File: src/rtl/axis_gpio_multi.sv
// AXI-Stream to multi-channel GPIO: captures fixed-offset big-endian fields into per-channel
// shadows and publishes them to gpio_out. Define AXIS_GPIO_MULTI_ATOMIC_EN for all-at-once update.
module axis_gpio_multi #(
  parameter int AXI_WIDTH  = 8,
  parameter int GPIO_WIDTH = 16,
  parameter int NUM_CH     = 2,
  parameter int BYTE_START = 31,
  parameter int CH_STRIDE  = 2
) (
  input  logic                         clk,
  input  logic                         rst,
  input  logic [AXI_WIDTH-1:0]         s_axis_data,
  input  logic                         s_axis_valid,
  input  logic                         s_axis_last,
  output logic                         s_axis_ready,
  output logic [NUM_CH*GPIO_WIDTH-1:0] gpio_out,
  output logic                         gpio_update,
  output logic                         short_pkt
);

  localparam int W       = GPIO_WIDTH / AXI_WIDTH;
  localparam int END_IDX = BYTE_START + (NUM_CH - 1) * CH_STRIDE + W - 1;
  localparam int CNT_W   = $clog2(END_IDX + 2);

  typedef enum logic [1:0] {StSeek, StCapture, StDone} state_e;

  // With BYTE_START=0 the very first beat of a packet is already inside channel 0's field.
  localparam state_e START_ST = (BYTE_START == 0) ? StCapture : StSeek;

  state_e                        r_state;
  logic [CNT_W-1:0]              r_cnt;
  logic [GPIO_WIDTH-1:0]         r_shadow [NUM_CH];
  logic [NUM_CH*GPIO_WIDTH-1:0]  r_gpio;
  logic                          r_update;
  logic                          r_short;

  logic                          w_beat;
  logic                          w_last_beat;
  logic                          w_short;
  logic [NUM_CH-1:0]             w_win;
  logic [NUM_CH-1:0]             w_fin;
  logic [GPIO_WIDTH-1:0]         w_shadow_nxt [NUM_CH];

  assign s_axis_ready = ~rst;
  assign w_beat       = s_axis_valid & s_axis_ready;
  assign w_last_beat  = w_beat & s_axis_last;
  assign w_short      = w_last_beat & (r_cnt < CNT_W'(END_IDX));

  assign gpio_out    = r_gpio;
  assign gpio_update = r_update;
  assign short_pkt   = r_short;

  always_comb begin
    w_win = '0;
    w_fin = '0;
    for (int c = 0; c < NUM_CH; c++) begin
      // Shift left so the first beat of the field ends up in the MSBs.
      w_shadow_nxt[c] = (r_shadow[c] << AXI_WIDTH) | GPIO_WIDTH'(s_axis_data);
      w_win[c] = (r_state == StCapture) &&
                 (r_cnt >= CNT_W'(BYTE_START + c * CH_STRIDE)) &&
                 (r_cnt <= CNT_W'(BYTE_START + c * CH_STRIDE + W - 1));
      w_fin[c] = (r_cnt == CNT_W'(BYTE_START + c * CH_STRIDE + W - 1));
    end
  end

  always_ff @(posedge clk) begin
    if (rst) begin
      r_state  <= START_ST;
      r_cnt    <= '0;
      r_gpio   <= '0;
      r_update <= 1'b0;
      r_short  <= 1'b0;
      for (int c = 0; c < NUM_CH; c++) r_shadow[c] <= '0;
    end else begin
      r_update <= 1'b0;
      r_short  <= 1'b0;
      if (w_beat) begin
        for (int c = 0; c < NUM_CH; c++) begin
          if (w_win[c]) r_shadow[c] <= w_shadow_nxt[c];
        end
`ifndef AXIS_GPIO_MULTI_ATOMIC_EN
        // A short packet ending on a field's final word wins, so the two pulses never coincide.
        for (int c = 0; c < NUM_CH; c++) begin
          if (w_win[c] && w_fin[c] && !w_short) begin
            r_gpio[c*GPIO_WIDTH +: GPIO_WIDTH] <= w_shadow_nxt[c];
            r_update <= 1'b1;
          end
        end
`endif
        if (s_axis_last) begin
          r_cnt   <= '0;
          r_state <= START_ST;
          for (int c = 0; c < NUM_CH; c++) r_shadow[c] <= '0;
          if (w_short) begin
            r_short <= 1'b1;
          end
`ifdef AXIS_GPIO_MULTI_ATOMIC_EN
          else begin
            for (int c = 0; c < NUM_CH; c++) begin
              r_gpio[c*GPIO_WIDTH +: GPIO_WIDTH] <= w_win[c] ? w_shadow_nxt[c] : r_shadow[c];
            end
            r_update <= 1'b1;
          end
`endif
        end else begin
          if (r_cnt != CNT_W'(END_IDX + 1)) r_cnt <= r_cnt + 1'b1;
          case (r_state)
            StSeek:    if (r_cnt == CNT_W'(BYTE_START - 1)) r_state <= StCapture;
            StCapture: if (r_cnt == CNT_W'(END_IDX)) r_state <= StDone;
            default:   r_state <= r_state;
          endcase
        end
      end
    end
  end

endmodule
File: config.mk
export PLATFORM = asap7
export DESIGN_NAME = axis_gpio_multi
export DESIGN_NICKNAME = d
export VERILOG_FILES = /design/src/rtl/axis_gpio_multi.sv
export SDC_FILE = /design/constraint.sdc
export NUM_CORES = 1
export LEC_CHECK = 0
export ABC_AREA = 1
export BUFFER_PORTS_ARGS = -buffer_cell BUFx2_ASAP7_75t_R
export CAP_MARGIN = 10
export CORE_MARGIN = 1.5
export CORE_UTILIZATION = 58
export CORNER = TC
export DETAILED_ROUTE_END_ITERATION = 7
export PLACE_DENSITY_LB_ADDON = 0.15
export SYNTH_ARGS = -nofsm -noshare
export SYNTH_HDL_FRONTEND = slang
export SYNTH_SLANG_ARGS = --single-unit
File: constraint.sdc
# times in ps, capacitances in fF
create_clock -name clk -period 330 [get_ports clk]
set_clock_uncertainty 5 [all_clocks]
set_input_delay 33 -clock clk [delete_from_list [all_inputs] [get_ports clk]]
set_output_delay 33 -clock clk [all_outputs]
set_load 2 [all_outputs]
==> results of run 1 <==
==> layout make-up <==
type	count	area, sq um	share of cell area
multi-input cells	200	21.5	0.435
flip-flops and latches	58	16.9	0.341
repair buffers	62	4.68	0.0945
inverters	69	3.21	0.0647
well taps	62	1.81	0.0365
clock buffers	15	1.31	0.0265
clock inverters	1	0.0729	0.00147
==> kinds of logic after synthesis <==
kind of cell | Yosys count
and+or+nand+nor | 110
AOI/OAI and AO/OA | 90
buffers and inverters | 83
DFF | 58
==> power breakdown <==
part | internal (mW) | switching [mW] | leakage, nW
registers | 0.211 | 0.00159 | 12.8
clock network | 0.0607 | 0.0742 | 1.48
logic | 0.0126 | 0.0254 | 30.3
total | 0.284 | 0.101 | 44.6
==> registers in the layout, indices dropped and copies added, names as in the netlist <==
| register | count |
|---|---|
| gpio_update | 1 |
| gpio_out | 32 |
| r_shadow | 16 |
| r_cnt | 6 |
| r_state | 2 |
| short_pkt | 1 |
==> path summary, 6_finish.rpt <==
kind | from | to | cells after the start
worst max-delay path | r_cnt[3] | r_shadow[0][19] | 8
worst min-delay path | s_axis_last | r_cnt[4] | 4
worst max register to register | r_cnt[3] | r_shadow[0][19] | 8
worst min register to register | r_cnt[3] | r_cnt[3] | 1
==> metal layers <==
metal / GRT usage / routed length (um)
M5: 0.0233 / 26
M7: 0 / 0
M4: 0.0264 / 62
M3: 0.132 / 332
M6: 0 / 0
M2: 0.153 / 290
==> per-stage QoR <==
stage          hold WS [ps]  total power [mW]
5_1_grt                2.19             0.395
4_1_cts               0.705             0.387
3_3_place_gp           59.7             0.257
6_report               2.81             0.385
2_1_floorplan          35.1             0.251
3_5_place_dp           60.0             0.258
==> worst reg2reg max path: cells and delay by family (launching register included) <==
family          cells  stage delay (ps)
buf+inv             1               14
compound gates      2               75
flops               1               72
simple gates        5              124
==> what timing repair did <==
action | in CTS | in global routing
hold buffers | 9 | 0
hold endpoints to repair | 24 | 0
setup endpoints to repair | 0 | 0
==> layout by cell type (no fill, tap or decap), types with 2 or more instances in the layout <==
cell type	n
DFFHQNx1	58
NOR2x1	38
AO21x1	6
BUFx2	67
AND2x2	4
OA21x2	4
NAND2x1	36
NOR2x2	15
OR3x1	5
OAI21x1	40
AND3x1	3
NAND2x2	3
OA211x2	16
AOI21x1	24
INVx5	2
BUFx3	6
BUFx4f	2
INVx1	66
==> impl_metrics.prom, run 1 <==
# TYPE chip_impl_metric gauge
chip_impl_info{name="run_status",value="completed"} 1
chip_impl_metric{name="dr.pass1.iters",unit=""} 3
chip_impl_metric{name="fmax",unit="MHz"} 3290
chip_impl_metric{name="route.detailed.wl_per_inst",unit="um"} 1.52
chip_impl_metric{name="numPlacedInstances",unit=""} 442
chip_impl_info{name="critPathTopFamily",value="simple AND/OR/NAND/NOR gates"} 1
chip_impl_metric{name="netlist.area_leader.share",unit=""} 0.390
chip_impl_metric{name="irDropWorstVdd",unit="mV"} 2.58
chip_impl_metric{name="wire_length_of_the_first_global_routing_pass",unit="mm"} 1.22
chip_impl_metric{name="post_cts.repair.setup_buffers",unit=""} 0
chip_impl_info{name="yosys.cell_count.top_type",value="INVx1"} 1
chip_impl_metric{name="final_ws_setup",unit="ps"} 26.5
chip_impl_metric{name="critical_path_arrival",unit="ps"} 346
chip_impl_info{name="rsz0062_at_grt",value="no"} 1
chip_impl_metric{name="maxCapViolations",unit=""} 0
chip_impl_info{name="min_delay_worst_type",value="in -> reg"} 1
chip_impl_metric{name="cts-htree-levels",unit=""} 3
chip_impl_info{name="tritoncts",value="built"} 1
chip_impl_metric{name="slew_violations",unit=""} 0
chip_impl_metric{name="detailed_place_hpwl",unit="um"} 543
chip_impl_info{name="critical_path_start_type",value="flip-flop"} 1
chip_impl_metric{name="final.period_utilization",unit=""} 0.920
chip_impl_metric{name="cts_buffer_depth",unit=""} 2
chip_impl_metric{name="clock_latency",unit="ps"} 60
chip_impl_metric{name="numClockSinks",unit=""} 58
chip_impl_info{name="clockRootBuffer",value="BUFx2"} 1
chip_impl_metric{name="utilization_after_layout",unit=""} 0.689
chip_impl_metric{name="critical_path_peak_fanout",unit=""} 8
chip_impl_metric{name="start_util",unit=""} 0.603
chip_impl_metric{name="crit_path_max_incr_delay",unit="ps"} 73
chip_impl_metric{name="cts.reportedPaths.clkPinSlew",unit="ps"} 29
chip_impl_metric{name="grt_util_all_layers",unit=""} 0.0687
chip_impl_metric{name="coreArea",unit="sq um"} 71.9
chip_impl_info{name="crit_chain",value="AND2x2 -> NAND2x1 -> NOR2x1 -> NOR2x1 -> INVx1 -> AOI21x1 -> AOI21x1 -> NOR2x1"} 1
chip_impl_metric{name="reg2reg_setup_slack",unit="ps"} 26
chip_impl_info{name="end_kind",value="flip-flop"} 1
chip_impl_metric{name="drive_gt1_frac",unit=""} 0.314
chip_impl_metric{name="antennaDiodeCount",unit=""} 0
chip_impl_metric{name="critical_path_required",unit="ps"} 373
chip_impl_info{name="synth-main-ff-cell",value="DFFHQNx1"} 1
chip_impl_metric{name="finalNonFillerCells",unit=""} 467
chip_impl_metric{name="synth-xor-area-share",unit=""} 0
chip_impl_metric{name="area_growth_syn_to_layout",unit="%"} 14.3
chip_impl_metric{name="cellPowerDensity",unit="nW/um^2"} 7780
chip_impl_metric{name="compound_cell_area_share_of_the_yosys_netlist",unit=""} 0.237
chip_impl_info{name="synthTopCellsByCount",value="INVx1 (66), DFFHQNx1 (58), OAI21x1 (40)"} 1
chip_impl_metric{name="synthesis.instances",unit=""} 341
chip_impl_metric{name="timing_hold_violations_final",unit=""} 0
chip_impl_metric{name="num_vias",unit=""} 2775
chip_impl_metric{name="finalNetCount",unit=""} 412
chip_impl_info{name="dominant_cells_by_area_after_synthesis",value="DFFHQNx1 (39%), OAI21x1 (11%), NOR2x1 (7.7%)"} 1
chip_impl_metric{name="netlist-cell-type-count",unit=""} 28
chip_impl_metric{name="placed_area",unit="sq um"} 47.5
chip_impl_metric{name="period_needed",unit="ps"} 304
chip_impl_info{name="kind_of_critical_path",value="reg -> reg"} 1
chip_impl_metric{name="critPathBufInv",unit=""} 1
chip_impl_metric{name="cts_made_buffers",unit=""} 9
chip_impl_info{name="netlist.top_cell.by_area",value="DFFHQNx1"} 1
chip_impl_metric{name="first_global_vias",unit=""} 2736
chip_impl_metric{name="overflow",unit=""} 0
chip_impl_info{name="cp_common_cell",value="NOR2x1"} 1
chip_impl_metric{name="die-area",unit="sq um"} 136
chip_impl_metric{name="rows",unit=""} 31
chip_impl_metric{name="setup_violations",unit=""} 0
chip_impl_metric{name="synth_async_sr_flop_share",unit=""} 0
chip_impl_info{name="slowest_stage_cell_on_the_critical_path",value="DFFHQNx1"} 1
chip_impl_metric{name="resized_gates_after_cts",unit=""} 0
chip_impl_metric{name="yosys.area_share.adder",unit=""} 0
chip_impl_metric{name="grt_start_max_net_pins",unit=""} 34
chip_impl_metric{name="drt_first_iter_violations",unit=""} 64
chip_impl_metric{name="post_synth_instance_area",unit="sq um"} 43.3
chip_impl_metric{name="placement.setup.worst_slack",unit="ps"} 28.1
chip_impl_metric{name="synthesis.yosys.warnings",unit=""} 1
chip_impl_metric{name="post_synthesis_share_of_cell_area_spent_on_and_or_nand_and_nor_gates",unit=""} 0.260
chip_impl_metric{name="final.fill_count",unit=""} 416
chip_impl_metric{name="tightest_slew",unit="ps"} 108
chip_impl_metric{name="max-slew-margin-rel",unit=""} 0.663
chip_impl_metric{name="synth-seq-cells",unit=""} 58
chip_impl_metric{name="routed_wl",unit="um"} 711
chip_impl_metric{name="port_buffers",unit=""} 46
chip_impl_metric{name="synthesis.area_per_instance",unit="sq um"} 0.127
chip_impl_metric{name="fp.dieH",unit="um"} 11.6
chip_impl_metric{name="pin_count",unit=""} 47
chip_impl_info{name="synth_comb_area_leader",value="simple AND/OR/NAND/NOR gates"} 1
chip_impl_metric{name="dieWidth",unit="um"} 11.6
chip_impl_metric{name="antenna_viol_nets_final",unit=""} 0
chip_impl_metric{name="synth_nets",unit=""} 353
chip_impl_metric{name="drc_errors",unit=""} 0
chip_impl_metric{name="leakagePower",unit="nW"} 44.6
chip_impl_metric{name="final_design_area_no_fill",unit="sq um"} 49.5
chip_impl_metric{name="viasPerCell",unit=""} 5.94
chip_impl_metric{name="post_route_setup_tns",unit="ps"} 0
chip_impl_metric{name="gp_congestion",unit=""} 0.511
chip_impl_metric{name="synth.yosys.seq_area_share",unit=""} 0.390
Power figures use the tool's default switching activity.
==> run 2, diff against run 1 <==
--- a/config.mk
+++ b/config.mk
@@ -8,8 +8,8 @@
 export ABC_AREA = 1
 export BUFFER_PORTS_ARGS = -buffer_cell BUFx2_ASAP7_75t_R
 export CAP_MARGIN = 10
-export CORE_MARGIN = 1.5
-export CORE_UTILIZATION = 58
+export CORE_MARGIN = 1.2
+export CORE_UTILIZATION = 50
 export CORNER = TC
 export DETAILED_ROUTE_END_ITERATION = 7
 export PLACE_DENSITY_LB_ADDON = 0.15
==> run 2 against run 1 <==
Against the previous run: design area up 2.1%; register-to-register slack improved by 2 ps; via count up 0.47%; non-clock buffer count is 2 higher; fmax rose by 0.51%; critical path type unchanged; critical endpoint is now r_shadow[0][16].
==> impl_metrics.prom, run 2 (synthesis gave the netlist of run 1 again) <==
# TYPE chip_impl_metric gauge
chip_impl_metric{name="wire_length_of_the_first_global_routing_pass",unit="mm"} 1.22
chip_impl_info{name="highest-signal-layer",value="M5"} 1
chip_impl_metric{name="cts_hold_buf",unit=""} 10
chip_impl_metric{name="cts-htree-levels",unit=""} 3
chip_impl_metric{name="detailed_place_hpwl",unit="um"} 523
chip_impl_metric{name="fmax",unit="MHz"} 3310
chip_impl_metric{name="critical_path_arrival",unit="ps"} 345
chip_impl_metric{name="post_route_setup_tns",unit="ps"} 0
chip_impl_info{name="rsz0062_at_grt",value="no"} 1
chip_impl_metric{name="timing_hold_violations_final",unit=""} 0
chip_impl_metric{name="viasPerCell",unit=""} 5.89
chip_impl_metric{name="max-slew-margin-rel",unit=""} 0.578
chip_impl_info{name="clockRootBuffer",value="BUFx2"} 1
chip_impl_metric{name="drt_first_iter_violations",unit=""} 34
chip_impl_metric{name="cellPowerDensity",unit="nW/um^2"} 8740
chip_impl_metric{name="port_buffers",unit=""} 46
chip_impl_info{name="slowest_stage_cell_on_the_critical_path",value="DFFHQNx1"} 1
chip_impl_metric{name="m2Wirelength",unit="um"} 305
chip_impl_metric{name="crit_path_max_incr_delay",unit="ps"} 73
chip_impl_metric{name="cts.reportedPaths.clkPinSlew",unit="ps"} 33
chip_impl_metric{name="dr.pass1.iters",unit=""} 3
chip_impl_metric{name="drive_gt1_frac",unit=""} 0.317
chip_impl_metric{name="holdWs",unit="ps"} 5.68
chip_impl_metric{name="period_needed",unit="ps"} 302
chip_impl_metric{name="grt_start_max_net_pins",unit=""} 40
chip_impl_metric{name="antenna_viol_nets_final",unit=""} 0
chip_impl_metric{name="cts_made_buffers",unit=""} 9
chip_impl_metric{name="final.fill_count",unit=""} 446
chip_impl_metric{name="tightest_slew",unit="ps"} 135
chip_impl_metric{name="routed_wl",unit="um"} 720
chip_impl_metric{name="final.period_utilization",unit=""} 0.915
chip_impl_info{name="crit_chain",value="AND2x2 -> NAND2x1 -> NOR2x1 -> NOR2x1 -> INVx1 -> AOI21x1 -> AOI21x1 -> NOR2x1"} 1
chip_impl_info{name="critical_path_start_type",value="flip-flop"} 1
chip_impl_metric{name="finalNonFillerCells",unit=""} 473
chip_impl_metric{name="numClockSinks",unit=""} 58
chip_impl_metric{name="finalNetCount",unit=""} 414
chip_impl_metric{name="fp.dieH",unit="um"} 11.7
chip_impl_metric{name="leakagePower",unit="nW"} 46.3
chip_impl_metric{name="rows",unit=""} 33
chip_impl_metric{name="post-layout-total-power",unit="mW"} 0.442
chip_impl_metric{name="cts_buffer_depth",unit=""} 2
chip_impl_metric{name="route.detailed.wl_per_inst",unit="um"} 1.52
chip_impl_metric{name="number_of_flip_flops_in_the_largest_register",unit=""} 32
chip_impl_metric{name="drc_errors",unit=""} 0
chip_impl_metric{name="dieWidth",unit="um"} 11.7
chip_impl_metric{name="m4_length",unit="um"} 47
chip_impl_metric{name="maxCapViolations",unit=""} 0
chip_impl_metric{name="die-area",unit="sq um"} 137
chip_impl_info{name="tritoncts",value="built"} 1
chip_impl_metric{name="area_growth_syn_to_layout",unit="%"} 16.7
chip_impl_metric{name="detailroute.wirelength.m3",unit="um"} 336
chip_impl_metric{name="placement.setup.worst_slack",unit="ps"} 30.8
chip_impl_metric{name="post_cts.repair.setup_buffers",unit=""} 0
chip_impl_metric{name="resized_gates_after_cts",unit=""} 0
chip_impl_metric{name="slew_violations",unit=""} 0
chip_impl_metric{name="irDropWorstVdd",unit="mV"} 3.39
chip_impl_metric{name="critical_path_required",unit="ps"} 373
chip_impl_info{name="end_kind",value="flip-flop"} 1
chip_impl_info{name="run_status",value="completed"} 1
chip_impl_info{name="layout.cells.most_common_list",value="INVx1 (66), BUFx2 (66), DFFHQNx1 (58)"} 1
chip_impl_metric{name="overflow",unit=""} 0
chip_impl_metric{name="first_global_vias",unit=""} 2740
chip_impl_metric{name="coreArea",unit="sq um"} 82.3
chip_impl_metric{name="antennaDiodeCount",unit=""} 0
chip_impl_metric{name="start_util",unit=""} 0.527
chip_impl_metric{name="multi_input_comb_area",unit="sq um"} 21.5
chip_impl_info{name="cp_common_cell",value="NOR2x1"} 1
chip_impl_metric{name="clock_latency",unit="ps"} 62
chip_impl_info{name="kind_of_critical_path",value="reg -> reg"} 1
chip_impl_metric{name="gp_congestion",unit=""} 0.525
chip_impl_metric{name="critical_path_peak_fanout",unit=""} 8
chip_impl_metric{name="pin_count",unit=""} 47
chip_impl_metric{name="setup_violations",unit=""} 0
chip_impl_metric{name="grt_util_all_layers",unit=""} 0.0685
chip_impl_metric{name="num_vias",unit=""} 2788
chip_impl_metric{name="final_ws_setup",unit="ps"} 28.0
chip_impl_metric{name="numPlacedInstances",unit=""} 447
chip_impl_info{name="min_delay_worst_type",value="in -> reg"} 1
chip_impl_metric{name="regArea",unit="sq um"} 16.9
run 2: changes by cell type in the layout (fill, tap and decap cells not counted):
cell    change
BUFx2       -1
BUFx24      +2
INVx5       +2
BUFx4f      -2
BUFx6f      +1
run 2: power by group:
group	switching, mW	internal, mW	total (mW)
Combinational	0.0256	0.0130	0.0386
Sequential	0.00162	0.211	0.212
Clock	0.0835	0.108	0.191
run 2: metal layers:
layer,global-route usage,vias up
M2,0.158,1459
M3,0.126,112
M7,0,-
M6,0,0
M1,-,1183
M5,0.0311,0
M4,0.0205,34
run 2: critical path, delay by kind of cell (launching register included):
family	cells	cell delay [ps]
buf+inv	1	14
simple gates	5	122
flops	1	73
compound gates	2	72
run 2: final timing paths:
kind              startpoint         endpoint  slack (ps)  depth (start not counted)
setup / recovery    r_cnt[2]  r_shadow[0][16]          28                          8
hold / removal           rst       r_state[1]           6                          3
setup reg to reg    r_cnt[2]  r_shadow[0][16]          28                          8
hold reg to reg     r_cnt[3]         r_cnt[3]          59                          1
run 2: cell type report:
type / count / share of cell area
timing repair buffer: 64 / 0.0969
clock inverter: 3 / 0.00548
inverter: 69 / 0.0634
sequential: 58 / 0.334
clock buffer: 13 / 0.0357
tap: 66 / 0.0381
multi-input combinational: 200 / 0.426
run 2: stage by stage:
step                      instance area (sq um)  utilization
after global routing                       50.6        0.615
after detailed placement                   47.8        0.581
after global placement                     47.8        0.581
after floorplan                            43.3            -
after CTS                                  50.6        0.615
final                                      50.6        0.615
